--- config.mk ---
export PLATFORM = asap7
export DESIGN_NAME = lane_deserializer
export DESIGN_NICKNAME = d
export VERILOG_FILES = /design/src/rtl/lane_deserializer_pkg.sv /design/src/rtl/lane_deserializer.sv
export SDC_FILE = /design/constraint.sdc
export NUM_CORES = 1
export LEC_CHECK = 0
export BUFFER_PORTS_ARGS = -buffer_cell BUFx3_ASAP7_75t_R
export CAP_MARGIN = 20
export CORE_MARGIN = 1.5
export CORE_UTILIZATION = 58
export CORNER = TC
export DETAILED_ROUTE_END_ITERATION = 8
export GPL_ROUTABILITY_DRIVEN = 0
export PLACE_DENSITY_LB_ADDON = 0.2
export SYNTH_ARGS = -nofsm -noshare
export SYNTH_HDL_FRONTEND = slang
export SYNTH_SLANG_ARGS = --single-unit
export TNS_END_PERCENT = 50
--- constraint.sdc ---
# times in ps, capacitances in fF
create_clock -name clk_32f -period 260 [get_ports clk_32f]
set_input_delay 39 -clock clk_32f [delete_from_list [all_inputs] [get_ports clk_32f]]
set_output_delay 39 -clock clk_32f [all_outputs]
set_load 1 [all_outputs]
--- src/rtl/lane_deserializer_pkg.sv ---
// rtl/lane_deserializer_pkg.sv - shared phy symbol constants and lane FSM state encoding
package lane_deserializer_pkg;

    localparam logic [7:0] COM_SYM  = 8'hBC;
    localparam logic [7:0] IDLE_SYM = 8'h7C;

    typedef enum logic [1:0] {
        ST_HUNT   = 2'd0,
        ST_ALIGN  = 2'd1,
        ST_ACTIVE = 2'd2
    } lane_state_t;

endpackage

--- src/rtl/lane_deserializer.sv ---
// rtl/lane_deserializer.sv - serial lane to byte deserializer with COM-based alignment
module lane_deserializer
    import lane_deserializer_pkg::*;
#(
    parameter logic [7:0] COM        = COM_SYM,
    parameter logic [7:0] IDLE       = IDLE_SYM,
    parameter int         SYNC_COUNT = 4
) (
    input  logic       clk_32f,
    input  logic       reset_L,
    input  logic       data_in,
    output logic [7:0] data_out,
    output logic       valid_out,
    output logic       active
);

    localparam logic [3:0] SYNC_LIM = 4'(SYNC_COUNT);

    lane_state_t state, state_nxt;
    logic [6:0]  sr;
    logic [2:0]  bit_cnt, bit_cnt_nxt;
    logic [2:0]  com_cnt, com_cnt_nxt;
    logic [7:0]  data_nxt;
    logic        valid_nxt;
    logic        active_nxt;

    logic [7:0]  word;
    logic        boundary;
    logic [3:0]  com_inc;

    // Candidate byte ends with the bit being sampled on this edge.
    assign word     = {sr, data_in};
    assign boundary = (bit_cnt == 3'd7);
    assign com_inc  = {1'b0, com_cnt} + 4'd1;

    always_ff @(posedge clk_32f or negedge reset_L) begin
        if (!reset_L) begin
            state     <= ST_HUNT;
            sr        <= 7'd0;
            bit_cnt   <= 3'd0;
            com_cnt   <= 3'd0;
            data_out  <= 8'h00;
            valid_out <= 1'b0;
            active    <= 1'b0;
        end else begin
            state     <= state_nxt;
            sr        <= word[6:0];
            bit_cnt   <= bit_cnt_nxt;
            com_cnt   <= com_cnt_nxt;
            data_out  <= data_nxt;
            valid_out <= valid_nxt;
            active    <= active_nxt;
        end
    end

    always_comb begin
        state_nxt   = state;
        bit_cnt_nxt = bit_cnt;
        com_cnt_nxt = com_cnt;
        data_nxt    = data_out;
        valid_nxt   = valid_out;
        active_nxt  = active;
        case (state)
            ST_HUNT: begin
                valid_nxt = 1'b0;
                if (word == COM) begin
                    bit_cnt_nxt = 3'd0;
                    com_cnt_nxt = 3'd1;
                    state_nxt   = ST_ALIGN;
                end
            end
            ST_ALIGN: begin
                valid_nxt   = 1'b0;
                bit_cnt_nxt = bit_cnt + 3'd1;
                if (boundary) begin
                    if (word == COM) begin
                        if (com_inc <= SYNC_LIM) begin
                            com_cnt_nxt = com_inc[2:0];
                        end
                        if (com_inc >= SYNC_LIM) begin
                            state_nxt  = ST_ACTIVE;
                            active_nxt = 1'b1;
                        end
                    end else begin
                        // The failing byte is dropped; hunting resumes on later windows.
                        state_nxt   = ST_HUNT;
                        com_cnt_nxt = 3'd0;
                    end
                end
            end
            ST_ACTIVE: begin
                bit_cnt_nxt = bit_cnt + 3'd1;
                active_nxt  = 1'b1;
                if (boundary) begin
                    data_nxt  = word;
                    valid_nxt = (word != COM) && (word != IDLE);
                end
            end
            default: begin
                state_nxt = ST_HUNT;
            end
        endcase
    end

endmodule

--- asap7_excerpts/config.mk ---
# From asap7/config.mk (excerpt)
# The design's config.mk overrides what is set with ?=.
export DONT_USE_CELLS          = *x1p*_ASAP7* *xp*_ASAP7*
export DONT_USE_CELLS          += SDF* ICG*
export IO_PLACER_H             ?= M4
export IO_PLACER_V             ?= M5
export PLACE_DENSITY ?= 0.60
export MIN_ROUTING_LAYER       ?= M2
export MIN_CLK_ROUTING_LAYER   ?= M4
export MAX_ROUTING_LAYER       ?= M7
--- asap7_excerpts/tech.lef ---
# From asap7/lef/asap7_tech_1x_201209.lef (excerpt)
LAYER M2
  TYPE ROUTING ;
  DIRECTION HORIZONTAL ;
  WIDTH 0.018 ;
  PITCH 0.045 0.036 ;
END M2
LAYER M3
  TYPE ROUTING ;
  DIRECTION VERTICAL ;
  PITCH 0.036 ;
  WIDTH 0.018 ;
END M3
LAYER M4
  TYPE ROUTING ;
  DIRECTION HORIZONTAL ;
  PITCH 0.048 ;
  WIDTH 0.024 ;
END M4
LAYER M5
  TYPE ROUTING ;
  DIRECTION VERTICAL ;
  PITCH 0.048 ;
  WIDTH 0.024 ;
END M5
LAYER M6
  TYPE ROUTING ;
  DIRECTION HORIZONTAL ;
  PITCH 0.064 ;
  WIDTH 0.032 ;
END M6
LAYER M7
  TYPE ROUTING ;
  DIRECTION VERTICAL ;
  PITCH 0.064 ;
  WIDTH 0.032 ;
  TYPE ROUTING ;
  DIRECTION VERTICAL ;
END M7
# From asap7/lef/asap7sc7p5t_28_R_1x_220121a.lef (excerpt)
SITE asap7sc7p5t
  CLASS CORE ;
  SIZE 0.054 BY 0.270 ;
END asap7sc7p5t
--- asap7_excerpts/setRC.tcl ---
# From asap7/setRC.tcl (excerpt)
# kohm/um and fF/um, for estimates until the routed wires are extracted.
set_layer_rc -layer M2 -resistance 4.62311E-02 -capacitance 1.84542E-01
set_layer_rc -layer M3 -resistance 3.63251E-02 -capacitance 1.53955E-01
set_layer_rc -layer M4 -resistance 2.03083E-02 -capacitance 1.89434E-01
set_layer_rc -layer M5 -resistance 1.93005E-02 -capacitance 1.71593E-01
set_layer_rc -layer M6 -resistance 1.18619E-02 -capacitance 1.76146E-01
set_layer_rc -layer M7 -resistance 1.25311E-02 -capacitance 1.47030E-01
set_wire_rc -signal -resistance 3.23151E-02 -capacitance 1.73323E-01
set_wire_rc -clock -resistance 5.13971E-02 -capacitance 1.44549E-01
--- asap7_excerpts/cells.lib ---
/* An excerpt, not the whole library; the values are those that the flow read. It holds, for a
   selection of cell families, the type with the most instances after synthesis of the first run. It
   also covers part of the worst setup path after layout of the first run. Delay tables are given
   for some arcs of that path. All files have the units and conditions of the first. Other cells,
   attributes and tables are omitted. */
/* asap7/lib/NLDM/asap7sc7p5t_INVBUF_RVT_TT_nldm_220122.lib.gz */
library (asap7sc7p5t_INVBUF_RVT_TT_nldm_211120) {
  delay_model : table_lookup;
  capacitive_load_unit (1,ff);
  leakage_power_unit : "1pW";
  time_unit : "1ps";
  voltage_unit : "1V";
  input_threshold_pct_fall : 50;
  input_threshold_pct_rise : 50;
  nom_temperature : 25;
  nom_voltage : 0.7;
  output_threshold_pct_fall : 50;
  output_threshold_pct_rise : 50;
  slew_lower_threshold_pct_fall : 10;
  slew_lower_threshold_pct_rise : 10;
  slew_upper_threshold_pct_fall : 90;
  slew_upper_threshold_pct_rise : 90;
  operating_conditions (PVT_0P7V_25C) {
    process : 1;
    temperature : 25;
    voltage : 0.7;
  }
  cell (INVx1_ASAP7_75t_R) {
    area : 0.04374;
    leakage_power () {
      value : 51.1588;
    }
    pin (Y) {
      direction : output;
      function : "!A";
      max_capacitance : 46.08;
    }
    pin (A) {
      direction : input;
      capacitance : 0.619928;
      rise_capacitance : 0.619928;
      fall_capacitance : 0.619647;
    }
  }
}
/* asap7/lib/NLDM/asap7sc7p5t_OA_RVT_TT_nldm_211120.lib.gz */
library (asap7sc7p5t_OA_RVT_TT_nldm_211120) {
  cell (OA21x2_ASAP7_75t_R) {
    area : 0.10206;
    leakage_power () {
      value : 177.822;
    }
    pin (Y) {
      direction : output;
      function : "(A1 * B) + (A2 * B)";
      max_capacitance : 92.16;
    }
    pin (A1) {
      direction : input;
      capacitance : 0.554684;
      rise_capacitance : 0.547145;
      fall_capacitance : 0.554684;
    }
    pin (A2) {
      direction : input;
      capacitance : 0.584891;
      rise_capacitance : 0.583924;
      fall_capacitance : 0.584891;
    }
    pin (B) {
      direction : input;
      capacitance : 0.572654;
      rise_capacitance : 0.572654;
      fall_capacitance : 0.565111;
    }
  }
}
/* asap7/lib/NLDM/asap7sc7p5t_SEQ_RVT_TT_nldm_220123.lib */
library (asap7sc7p5t_SEQ_RVT_TT_nldm_220123) {
  lu_table_template (delay_template_7x7) {
    variable_1 : input_net_transition;
    variable_2 : total_output_net_capacitance;
  }
  cell (DFFASRHQNx1_ASAP7_75t_R) {
    area : 0.37908;
    leakage_power () {
      value : 288.555;
    }
    pin (QN) {
      direction : output;
      function : "IQN";
      max_capacitance : 46.08;
      timing () {
        related_pin : "CLK";
        timing_sense : non_unate;
        timing_type : rising_edge;
        cell_fall (delay_template_7x7) {
          index_1 ("5, 10, 20, 40, 80, 160, 320");
          index_2 ("0.72, 1.44, 2.88, 5.76, 11.52, 23.04, 46.08");
          values ( \
            "52.3163, 58.133, 67.2161, 80.6453, 102.26, 141.037, 216.121", \
            "54.0278, 59.8579, 68.9454, 82.3745, 103.994, 142.767, 217.848", \
            "57.3852, 63.2169, 72.3062, 85.7377, 107.359, 146.133, 221.215", \
            "63.0432, 68.8819, 77.9739, 91.4094, 113.046, 151.79, 226.828", \
            "71.2421, 77.1001, 86.1947, 99.6339, 121.274, 160.028, 235.072", \
            "82.509, 88.3227, 97.4044, 110.844, 132.466, 171.227, 246.26", \
            "97.6352, 103.419, 112.47, 125.896, 147.549, 186.348, 261.403" \
          );
        }
      }
    }
    pin (CLK) {
      direction : input;
      capacitance : 0.462899;
      rise_capacitance : 0.462899;
      fall_capacitance : 0.461096;
    }
    pin (D) {
      direction : input;
      capacitance : 0.561679;
      rise_capacitance : 0.561679;
      fall_capacitance : 0.558755;
    }
    pin (RESETN) {
      direction : input;
      capacitance : 0.73979;
      rise_capacitance : 0.73979;
      fall_capacitance : 0.737324;
    }
    pin (SETN) {
      direction : input;
      capacitance : 1.07945;
      rise_capacitance : 1.07724;
      fall_capacitance : 1.07945;
    }
    ff (IQN,IQNN) {
      clear : "!SETN";
      clocked_on : "CLK";
      next_state : "!D";
      preset : "!RESETN";
    }
  }
}
/* asap7/lib/NLDM/asap7sc7p5t_SIMPLE_RVT_TT_nldm_211120.lib.gz */
library (asap7sc7p5t_SIMPLE_RVT_TT_nldm_211120) {
  lu_table_template (delay_template_7x7_x1) {
    variable_1 : input_net_transition;
    variable_2 : total_output_net_capacitance;
  }
  cell (NAND2x1_ASAP7_75t_R) {
    area : 0.08748;
    leakage_power () {
      value : 91.2355;
    }
    pin (Y) {
      direction : output;
      function : "(!A) + (!B)";
      max_capacitance : 46.08;
    }
    pin (A) {
      direction : input;
      capacitance : 0.990183;
      rise_capacitance : 0.990183;
      fall_capacitance : 0.953971;
    }
    pin (B) {
      direction : input;
      capacitance : 0.990331;
      rise_capacitance : 0.988843;
      fall_capacitance : 0.990331;
    }
  }
  cell (NAND3x2_ASAP7_75t_R) {
    area : 0.2916;
    pin (Y) {
      direction : output;
      function : "(!A) + (!B) + (!C)";
      max_capacitance : 92.16;
      timing () {
        related_pin : "C";
        timing_sense : negative_unate;
        timing_type : combinational;
        cell_rise (delay_template_7x7_x1) {
          index_1 ("5, 10, 20, 40, 80, 160, 320");
          index_2 ("1.44, 2.88, 5.76, 11.52, 23.04, 46.08, 92.16");
          values ( \
            "14.5076, 17.5812, 23.5632, 35.2645, 58.4148, 104.483, 196.459", \
            "16.2446, 19.3712, 25.4416, 37.1671, 60.2632, 106.31, 198.269", \
            "19.8865, 22.8768, 28.9642, 40.6986, 63.8066, 109.8, 201.717", \
            "26.763, 30.3928, 36.5125, 48.3052, 71.2687, 117.088, 208.918", \
            "37.1253, 41.7098, 49.9262, 63.3462, 86.698, 132.53, 224.013", \
            "51.8465, 57.9466, 69.4305, 87.5269, 116.533, 163.025, 253.847", \
            "74.2988, 82.8492, 97.5726, 121.393, 161.197, 221.736, 315.559" \
          );
        }
      }
    }
    pin (A) {
      direction : input;
      capacitance : 2.64384;
      rise_capacitance : 2.63564;
      fall_capacitance : 2.64384;
    }
    pin (B) {
      direction : input;
      capacitance : 2.58437;
      rise_capacitance : 2.58437;
      fall_capacitance : 2.48256;
    }
    pin (C) {
      direction : input;
      capacitance : 2.38467;
      rise_capacitance : 2.38467;
      fall_capacitance : 2.26772;
    }
  }
  cell (OR3x1_ASAP7_75t_R) {
    area : 0.08748;
    pin (Y) {
      direction : output;
      function : "(A) + (B) + (C)";
      max_capacitance : 46.08;
      timing () {
        related_pin : "A";
        timing_sense : positive_unate;
        timing_type : combinational;
        cell_fall (delay_template_7x7_x1) {
          index_1 ("5, 10, 20, 40, 80, 160, 320");
          index_2 ("0.72, 1.44, 2.88, 5.76, 11.52, 23.04, 46.08");
          values ( \
            "25.7458, 29.3404, 35.2803, 45.5561, 64.7056, 102.143, 176.808", \
            "26.7856, 30.3813, 36.3023, 46.604, 65.7187, 103.179, 177.828", \
            "29.6559, 33.2429, 39.1567, 49.4658, 68.614, 106.062, 180.722", \
            "35.1281, 38.7962, 44.7739, 55.0552, 74.2353, 111.694, 186.353", \
            "43.2963, 47.0516, 53.1983, 63.8639, 83.2008, 120.714, 195.362", \
            "55.0486, 59.0514, 65.3853, 75.8466, 95.5756, 133.269, 208.129", \
            "72.1277, 76.5694, 83.3569, 94.335, 113.851, 151.605, 226.904" \
          );
        }
      }
    }
    pin (A) {
      direction : input;
      capacitance : 0.591509;
      rise_capacitance : 0.591509;
      fall_capacitance : 0.589412;
    }
    pin (B) {
      direction : input;
      capacitance : 0.553062;
      rise_capacitance : 0.541743;
      fall_capacitance : 0.553062;
    }
    pin (C) {
      direction : input;
      capacitance : 0.553348;
      rise_capacitance : 0.540973;
      fall_capacitance : 0.553348;
    }
  }
}
### Word level (Yosys, flattened, before mapping)

Cells that the tools add are included.

| cells by class | value |
|---|---|
| $add $sub $neg | 2 |
| $lt $le $gt $ge | 2 |
| eq/ne operators | 13 |
| muxes and demuxes | 18 |
| bitwise logic cells | 1 |
| reductions and logical operators | 14 |

Operators with widths:

| cell | number |
|---|---|
| $mux W3 | 5 |
| $pmux W3 S2 | 2 |
| $reduce_and A4 Y1 | 3 |
| $ne A2 B2 Y1 const B | 5 |
| $eq A8 B8 Y1 const B | 1 |
| $mux W2 | 4 |
| $ne A8 B7 Y1 const B | 1 |
| $ne A8 B8 Y1 const B | 1 |
| $reduce_bool A2 Y1 | 4 |
| $ne A3 B3 Y1 const B | 2 |
| $pmux W2 S3 | 1 |
| $reduce_and A2 Y1 | 3 |
| $add A3 B1 Y4 const B | 1 |
| $ge A4 B3 Y1 const B | 1 |
| $le A4 B3 Y1 const B | 1 |
| $mux W1 | 4 |
| $pmux W1 S2 | 2 |
| $reduce_or A2 Y1 | 2 |
| $add A3 B1 Y3 const B | 1 |
| $eq A3 B3 Y1 const B | 1 |
| $eq A2 B1 Y1 const B | 1 |
| $eq A2 B2 Y1 const B | 1 |
| $logic_not A2 Y1 | 1 |
| $logic_and A1 B1 Y1 | 1 |
| $not A1 Y1 | 1 |

| word-level totals | value |
|---|---|
| flip-flop bits (word level) | 25 |
| bits of input ports | 3 |
| output and inout port bits | 10 |
| logic and storage cells | 57 |

### Logic depth before layout (Yosys ltp)

Gate-level depths: netlist of the first run.

| logic depth | value |
|---|---|
| depth in word-level cells | 6 |
| gate-level depth with buffers | 7 |
| depth with buffers taken out | 4 |

### Worst setup path after synthesis of the first run

No wires, ideal clock.

| timing | value |
|---|---|
| path type | reg2reg |
| start | register sr[4] |
| end | register active |
| setup time | 27.1 ps |
| data arrival time | 219.0 ps |
| data required time | 232.9 ps |
| slack | 13.9 ps |
| stages on the path, launching flop included | 5 |
| path buffers | 0 |
| period minus slack after synthesis | 246.1 ps |
| path through | DFFASRHQNx1 OR4x1 OR3x1 OR4x2 NAND3x2 |

| between the ends | value |
|---|---|
| word-level cells in the longest chain between the ends | 3 |

Ends and longest elaborated chain:

| item | line | text |
|---|---|---|
| start: declaration | lane_deserializer.sv:20 | `logic [6:0] sr;` |
| start signal: assignment | lane_deserializer.sv:47 | `sr <= word[6:0];` |
| $eq A8 B8 Y1 | lane_deserializer.sv:76 | `if (word == COM) begin` |
| $ne A2 B2 Y1 (no line) | -- |  |
| $reduce_and A4 Y1 (no line) | -- |  |
| end signal: assignment | lane_deserializer.sv:52 | `active <= active_nxt;` |
| end: declaration | lane_deserializer.sv:14 | `output logic active` |

Every way passes these cells.
A chain may end at the register's enable or synchronous reset.

### Final worst setup path of the first run

| timing | value |
|---|---|
| start | register sr[3] |
| end | register active |

Same word-level chain as after synthesis.

### Use of the excerpt's cells after synthesis of the first run

Instances and area:

| library cell | number | area of all instances (um2) |
|---|---|---|
| DFFASRHQNx1 | 25 | 9.477 |
| INVx1 | 22 | 0.962 |
| OA21x2 | 15 | 1.531 |
| NAND2x1 | 12 | 1.050 |
| OR3x1 | 2 | 0.175 |
| NAND3x2 | 1 | 0.292 |
| types not in the excerpt (22) | 42 | 4.622 |
| all cells | 119 | 18.108 |

### Worst setup path after layout of the first run, arc by arc

Extracted parasitics: loads include the wires, and delays are computed at the effective capacitance, not at the whole load.

| start of the path | value |
|---|---|
| path type | reg2reg |
| launch clock arrival | 52.3 ps |

Arcs:

| library cell | timing arc | edge in and out | input wire delay (ps) | input transition (ps) | fanout | load (fF) | cell delay (ps) |
|---|---|---|---|---|---|---|---|
| DFFASRHQNx1 | CLK->QN | rise->fall | 0.0 | 46.6 | 2 | 1.36 | 69.6 |
| OR4x1 | C->Y | fall->fall | 0.1 | 26.9 | 3 | 2.85 | 50.7 |
| OR3x1 | A->Y | fall->fall | 0.3 | 29.4 | 3 | 1.79 | 37.2 |
| OR4x2 | C->Y | fall->fall | 0.2 | 19.8 | 2 | 3.50 | 54.0 |
| NAND3x2 | C->Y | fall->rise | 0.4 | 25.3 | 1 | 0.70 | 20.1 |

| end of the path | value |
|---|---|
| data arrival time | 284.8 ps |
| data required time | 292.0 ps |
| slack | 7.2 ps |

==> results.cfg, run 1 <==
[run_status]
status = completed

[finish]
final_nets = 172
layoutNonFillerInstCount = 208
antennaDiodeCount = 0
stdcell_area_um2 = 22.4
syn2layout_area_growth_pct = 23.8
n_fill_cell = 156
drive_gt1_share_pct = 33.9

[yosys]
synth_top_area_share_pct = 52.3
avgSynthCellArea_um2 = 0.152
synth_comb_area_leader = simple AND/OR/NAND/NOR gates
synth_most_common_cell = DFFASRHQNx1
synth_xor_xnor_area_share_pct = 1.77
synth-seq-area-share_pct = 52.3
synthTopCellsByCount = DFFASRHQNx1 (25), INVx1 (22), OA21x2 (15)
async_flop_share_pct = 100
synth-compound-area-share_pct = 17.0
synth_top_cells_by_area = DFFASRHQNx1 (52%), OA21x2 (8.5%), NAND2x1 (5.8%)
syn_inst = 119
synth-seq-cells = 25
synthFlopType = DFFASRHQNx1
synth.distinct_cells = 28
synth_warnings = 1
synth_area_leader_cell = DFFASRHQNx1
synth_fa_ha_area_share_pct = 0
synth-simple-area-share_pct = 20.9
syn-cell-area_um2 = 18.1

[critical_path]
cp.required_ps = 292
crit_chain = OR4x1 -> OR3x1 -> OR4x2 -> NAND3x2
end_kind = flop
cp_slowest_cell = DFFASRHQNx1
crit_fanout = 3
startpoint_type = flop
cp.arrival_ps = 285
reg2reg_depth = 4
max_stage_delay_ps = 70
path_class = flop to flop

[job]
maxCapViolations = 0

[place]
portBuffers = 12
dp.cells = 200
hpwl_um = 231
place_area_um2 = 21.8

[cts]
cts_made_buffers = 3
clkSinkCount = 25
clk_pin_slew_ps = 47
root_buffer = BUFx2
cts_buffer_depth = 2
clock_latency_ps = 52
cts_setup_buffers = 0
htree_levels = 1
cts_tree = built

[detailed_routing]
drc = 0
drtIter0Drc = 42
firstDrtPassIters = 2
wl_per_cell_um = 1.42
postRouteAntennaNets = 0
routed_wl_um = 295
via_count = 1185
avgViaCountPerCell = 5.70

[timing]
fin_crit_sh_pct = 97.2
holdWs_ps = 12.8
skew_ps = 6.85
slew_headroom_pct = 75.8
setup-tns-final_ps = 0
maxSlewViolCount = 0
finalSetupViolCount = 0
rsz0062_at_grt = false
max_freq_ghz = 3.96
fin_crit_ps = 253
hold_violations = 0
max_slew.worst_pin.slew_ps = 77.4

[global_routing]
m4_usage_pct = 1.24
grt_max_degree = 26
grt_first_pass_wirelength_um = 500
first_global_vias = 1139
use_m3_pct = 10.8
use_m2_pct = 10.7
grt_usage_pct = 5.09
overflow = 0
grt.busiest_layer = M3

[floorplanning]
die_area_um2 = 73.7
pin_count = 13
core-area_um2 = 30.0
die_height_um = 8.59
chipWidth_um = 8.59
start_util_pct = 60.3
std_cell_rows = 20

[pwr]
power_density_mw_per_mm2 = 7200
leakagePower_nw = 16.6
peakVddDrop_v = 0.00412

[min_path]
hold_class = input port to async pin
routing by layer:
layer,part of all wire (%),wire [um],up-vias
M1,-,-,457
M2,36,106,647
M3,53,157,67
M4,7.5,22,14
M5,2.7,8,0
M6,0,0,0
M7,0,0,-
sequential cells by signal, indices dropped and copies added, names as in the netlist:
signal,count
data_out,8
sr,7
bit_cnt,3
com_cnt,3
state,2
active,1
valid_out,1
report_power, final:
part	internal [mW]	total, mW	switching, mW
logic	0.00911	0.0196	0.0105
registers	0.0897	0.0916	0.00189
clock network	0.0139	0.0501	0.0362
worst max-delay path, delay by kind of cell (launching register included):
family,cells,cell delay (ps)
flip-flops,1,70
AND/OR/NAND/NOR,4,162
per-stage QoR:
| stage | total power [mW] | setup WS, ps | utilization (%) |
|---|---|---|---|
| floorplan | 0.105 | 13.9 | - |
| detailed placement | 0.113 | 13.4 | 72.6 |
| global placement | 0.113 | 17.1 | 72.6 |
| finish | 0.161 | 7.24 | 74.6 |
| global route | 0.165 | 4.22 | 74.6 |
| CTS | 0.161 | 8.62 | 74.4 |
cell usage in the layout (no fill, tap or decap):
cell / n
OR2x2: 1
AND3x1: 2
XOR2x2: 1
AND5x1: 2
OR5x1: 2
TIEHIx1: 25
OR4x1: 1
NAND3x2: 1
XNOR2x2: 1
AOI211x1: 1
AOI221x1: 1
AO21x1: 6
NOR2x1: 4
NOR3x1: 1
INVx4: 1
BUFx2: 7
OR3x1: 2
NAND2x1: 12
INVx1: 22
DFFASRHQNx1: 25
OR4x2: 1
OA21x2: 15
AO221x1: 1
BUFx3: 22
OAI21x1: 2
AO22x1: 2
AND2x2: 6
NOR3x2: 1
final cells by class:
cell class | instances | area, um2 | share of cell area (%)
Sequential cell | 25 | 9.48 | 42.3
Tie cell | 25 | 1.09 | 4.88
Clock buffer | 3 | 0.219 | 0.976
Multi-Input combinational cell | 66 | 7.19 | 32.1
Tap cell | 40 | 1.17 | 5.20
Timing Repair Buffer | 26 | 2.22 | 9.89
Clock inverter | 1 | 0.0875 | 0.390
Inverter | 22 | 0.962 | 4.29
timing repair:
action                                 in CTS  in global routing
resized for setup                           0                  0
hold buffers                                3                  1
endpoints found under the hold margin      26                  1
worst paths after layout:
kind                          from           to  slack (ps)
max                          sr[3]       active           7
min                        reset_L  data_out[7]          13
max reg2reg                  sr[3]       active           7
min reg2reg                 active       active          57
max in group asynchronous  reset_L   com_cnt[2]         215
min in group clk_32f       data_in        sr[0]          14
kinds of logic (layout without fill, tap and decap cells):
| group | count (synthesis) | after routing |
|---|---|---|
| other cells | 1 | 25 |
| simple gates | 36 | 36 |
| flops | 25 | 25 |
| xor+xnor | 2 | 2 |
| compound gates | 28 | 28 |
| buf+inv | 27 | 52 |
(Power assumes the default switching activity.)
==> run 2, diff against run 1 <==
- SETUP_SLACK_MARGIN: unset -> 15.0
==> results.cfg, run 2 (synthesis gave the netlist of run 1 again) <==
[run_status]
status = complete, but fails checks
violations = hold timing

[pwr]
power_density_mw_per_mm2 = 7660
peakVddDrop_v = 0.00432
leakagePower_nw = 17.1

[cts]
clock_latency_ps = 51
cts_made_buffers = 3
root_buffer = BUFx2
clkSinkCount = 25
htree_levels = 1
clk_pin_slew_ps = 44
cts_tree = built
cts_buffer_depth = 2
cts_resized = 0

[critical_path]
cp.required_ps = 291
cp.arrival_ps = 280
path_class = flop to flop
end_kind = flop
startpoint_type = flop
crit_fanout = 3

[floorplanning]
die_area_um2 = 73.7
start_util_pct = 60.3
pin_count = 13
std_cell_rows = 20
die_height_um = 8.59
core-area_um2 = 30.0
chipWidth_um = 8.59

[global_routing]
grt_usage_pct = 5.26
overflow = 0
grt_first_pass_wirelength_um = 522
grt_max_degree = 26
first_global_vias = 1124

[detailed_routing]
routed_wl_um = 300
avgViaCountPerCell = 5.83
via_count = 1218
firstDrtPassIters = 3
drtIter0Drc = 34
drc = 0
postRouteAntennaNets = 0
wl_per_cell_um = 1.44

[place]
hpwl_um = 228
portBuffers = 12
place_area_um2 = 21.8

[job]
maxCapViolations = 0

[finish]
drive_gt1_share_pct = 34.3
stdcell_area_um2 = 22.7
syn2layout_area_growth_pct = 25.3
largest_register_ffs = 8
final_nets = 173
antennaDiodeCount = 0
top_register = data_out
reg_top3 = data_out: 8 flops, sr: 7 flops
mostFrequentLayoutCells = DFFASRHQNx1 (25), TIEHIx1 (25), BUFx3 (23), INVx1 (22), OA21x2 (15)

[timing]
fin_crit_sh_pct = 95.9
setup-tns-final_ps = 0
maxSlewViolCount = 0
hold_violations = 2
skew_ps = 6.30
max_slew.worst_pin.slew_ps = 78.2
holdWs_ps = -0.896
rsz0062_at_grt = true
fin_crit_ps = 249
max_freq_ghz = 4.01
slew_headroom_pct = 75.6
finalSetupViolCount = 0

[min_path]
hold_class = input port to async pin
-- run 2: per-layer routing --
metal | GRT usage [%] | vias to the layer above | wire (um)
M1 | - | 459 | -
M2 | 11.5 | 678 | 101
M3 | 10.7 | 70 | 162
M4 | 1.68 | 11 | 28
M5 | 1.70 | 0 | 7
M6 | 0 | 0 | 0
M7 | 0 | - | 0
-- run 2: final timing paths --
check | slack (ps) | cells after the start | from | to
max | 11 | 4 | sr[4] | active
max in group asynchronous | 230 | 2 | reset_L | com_cnt[2]
min reg2reg | 59 | 1 | active | active
min in group clk_32f | 16 | 3 | data_in | sr[0]
max reg2reg | 11 | 4 | sr[4] | active
min | -0.9 | 2 | reset_L | data_out[6]
-- run 2: worst max-delay path: stages (launching register included) --
cell and delay [ps]:
DFFASRHQNx1 70, OR4x1 51, OR3x1 36, OR4x2 50, NAND3x2 21
-- run 2: metrics by stage --
| step | setup WS, ps | util, % | total power, mW | std cells |
|---|---|---|---|---|
| 3_5_place_dp | 13.3 | 72.5 | 0.113 | 199 |
| 4_1_cts | 14.8 | 75.2 | 0.174 | 208 |
| 2_1_floorplan | 16.0 | - | 0.105 | 143 |
| 5_1_grt | 6.16 | 75.5 | 0.179 | 209 |
| 3_3_place_gp | 20.1 | 72.5 | 0.113 | 199 |
| 6_report | 10.7 | 75.5 | 0.174 | 209 |
-- run 2: power by group --
group | switching, mW | internal (mW) | leakage [nW]
Sequential | 0.00187 | 0.0898 | 4.54
Combinational | 0.0106 | 0.00950 | 12.1
Clock | 0.0340 | 0.0281 | 0.512
-- run 2: final cells by class --
type                       count  area (um2)
sequential                    25        9.48
multi-input combinational     66        7.19
tap                           40        1.17
tie                           25        1.09
clock buffer                   4       0.423
inverter                      22       0.962
fill                         149        7.35
timing repair buffer          27        2.38
-- run 2: timing repair --
item / in CTS / in global routing
pin swaps: 2 / 0
hold buffers: 3 / 0
setup buffers: 2 / 1
endpoints found under the hold margin: 26 / 0
endpoints found under the setup margin: 1 / 2
==> run 3, diff against run 2 <==
- PLACE_DENSITY: unset -> 0.92
- PLACE_DENSITY_LB_ADDON: 0.2 -> unset
==> results.cfg, run 3 (synthesis gave the netlist of run 1 again) <==
[run_status]
status = completed

[floorplanning]
die_area_um2 = 73.7
pin_count = 13
core-area_um2 = 30.0
die_height_um = 8.59
chipWidth_um = 8.59
start_util_pct = 60.3
std_cell_rows = 20

[critical_path]
crit_chain = OR4x1 -> OR3x1 -> OR4x2 -> NAND3x2
max_stage_delay_ps = 69
cp.required_ps = 291
startpoint_type = flop
cp.arrival_ps = 275
crit_fanout = 3
end_kind = flop
cp_slowest_cell = DFFASRHQNx1
reg2reg_depth = 4
path_class = flop to flop

[finish]
multi_input_area_um2 = 7.19
top_register = data_out
n_fill_cell = 151
antennaDiodeCount = 0
fin_util_pct = 75.4
reg_top3 = data_out: 8 flops, sr: 7 flops
seqCellArea_um2 = 9.48
drive_gt1_share_pct = 34.7
largest_register_ffs = 8
syn2layout_area_growth_pct = 25.0
mostFrequentLayoutCells = DFFASRHQNx1 (25), TIEHIx1 (25), BUFx3 (24), INVx1 (22), OA21x2 (15)
final_nets = 174

[cts]
cts_made_buffers = 3
htree_levels = 1
cts_tree = built
clk_pin_slew_ps = 40
cts_resized = 0
clock_latency_ps = 50
clkSinkCount = 25
root_buffer = BUFx2
cts_buffer_depth = 2

[timing]
rsz0062_at_grt = true
maxSlewViolCount = 0
finalSetupViolCount = 0
fin_crit_ps = 243
fin_crit_sh_pct = 93.6
max_slew.worst_pin.slew_ps = 73.6
max_freq_ghz = 4.11
setup-tns-final_ps = 0
skew_ps = 4.79
hold_violations = 0
slew_headroom_pct = 77.0

[place]
hpwl_um = 244
portBuffers = 12

[pwr]
power_density_mw_per_mm2 = 7080
peakVddDrop_v = 0.00582
leakagePower_nw = 17.1

[min_path]
hold_class = input port to async pin

[detailed_routing]
drc = 0
firstDrtPassIters = 2
postRouteAntennaNets = 0
routed_wl_um = 321
drtIter0Drc = 21
wl_per_cell_um = 1.53
avgViaCountPerCell = 5.87
via_count = 1233

[global_routing]
first_global_vias = 1181
grt_max_degree = 26
grt_first_pass_wirelength_um = 534
grt_usage_pct = 5.48
overflow = 0

[job]
maxCapViolations = 0
run 3: where the power goes:
group          switching (mW)  total, mW  internal [mW]
Combinational          0.0108     0.0204        0.00951
Clock                  0.0324     0.0482         0.0158
Sequential            0.00193     0.0917         0.0898
run 3: timing repair:
item,in CTS,in global routing
hold buffers,2,1
hold endpoints to repair,26,1
pin swaps,2,0
endpoints found under the setup margin,1,1
cloned,0,0
setup buffers,3,0
run 3: cell type report:
class | instances | share of cell area (%)
Timing Repair Buffer | 28 | 10.9
Clock buffer | 4 | 1.29
Inverter | 22 | 4.25
Multi-Input combinational cell | 66 | 31.7
Sequential cell | 25 | 41.9
Tap cell | 40 | 5.15
Tie cell | 25 | 4.83
run 3: routing by layer:
| metal | wire, um | vias up | global-route usage (%) |
|---|---|---|---|
| M1 | - | 461 | - |
| M2 | 110 | 690 | 11.6 |
| M3 | 174 | 71 | 11.7 |
| M4 | 27 | 11 | 1.35 |
| M5 | 9 | 0 | 1.81 |
| M6 | 0 | 0 | 0 |
| M7 | 0 | - | 0 |
run 3: critical path, delay by kind of cell, from the launching register on:
kind	cells	cell delay (ps)
AND/OR/NAND/NOR	4	155
flip-flops	1	69
run 3: worst paths after layout:
kind / slack, ps / end / startpoint
worst min register to register: 58 / active / active
max in group asynchronous: 232 / bit_cnt[0] / reset_L
worst min-delay path: 3 / bit_cnt[1] / reset_L
min in group clk_32f: 19 / sr[0] / data_in
worst max register to register: 17 / active / sr[4]
worst max-delay path: 17 / active / sr[4]
run 3: metrics by stage:
stage / power (mW) / instances / area, um2 / worst slack (ps) / hold WS, ps
floorplan: 0.105 / 143 / 19.2 / 16.0 / 17.8
finish: 0.160 / 210 / 22.6 / 16.5 / 3.03
global placement: 0.113 / 200 / 21.9 / 20.8 / 45.7
global route: 0.165 / 210 / 22.6 / 9.41 / 3.43
CTS: 0.160 / 209 / 22.6 / 17.6 / 1.32
detailed placement: 0.113 / 200 / 21.9 / 14.4 / 46.3
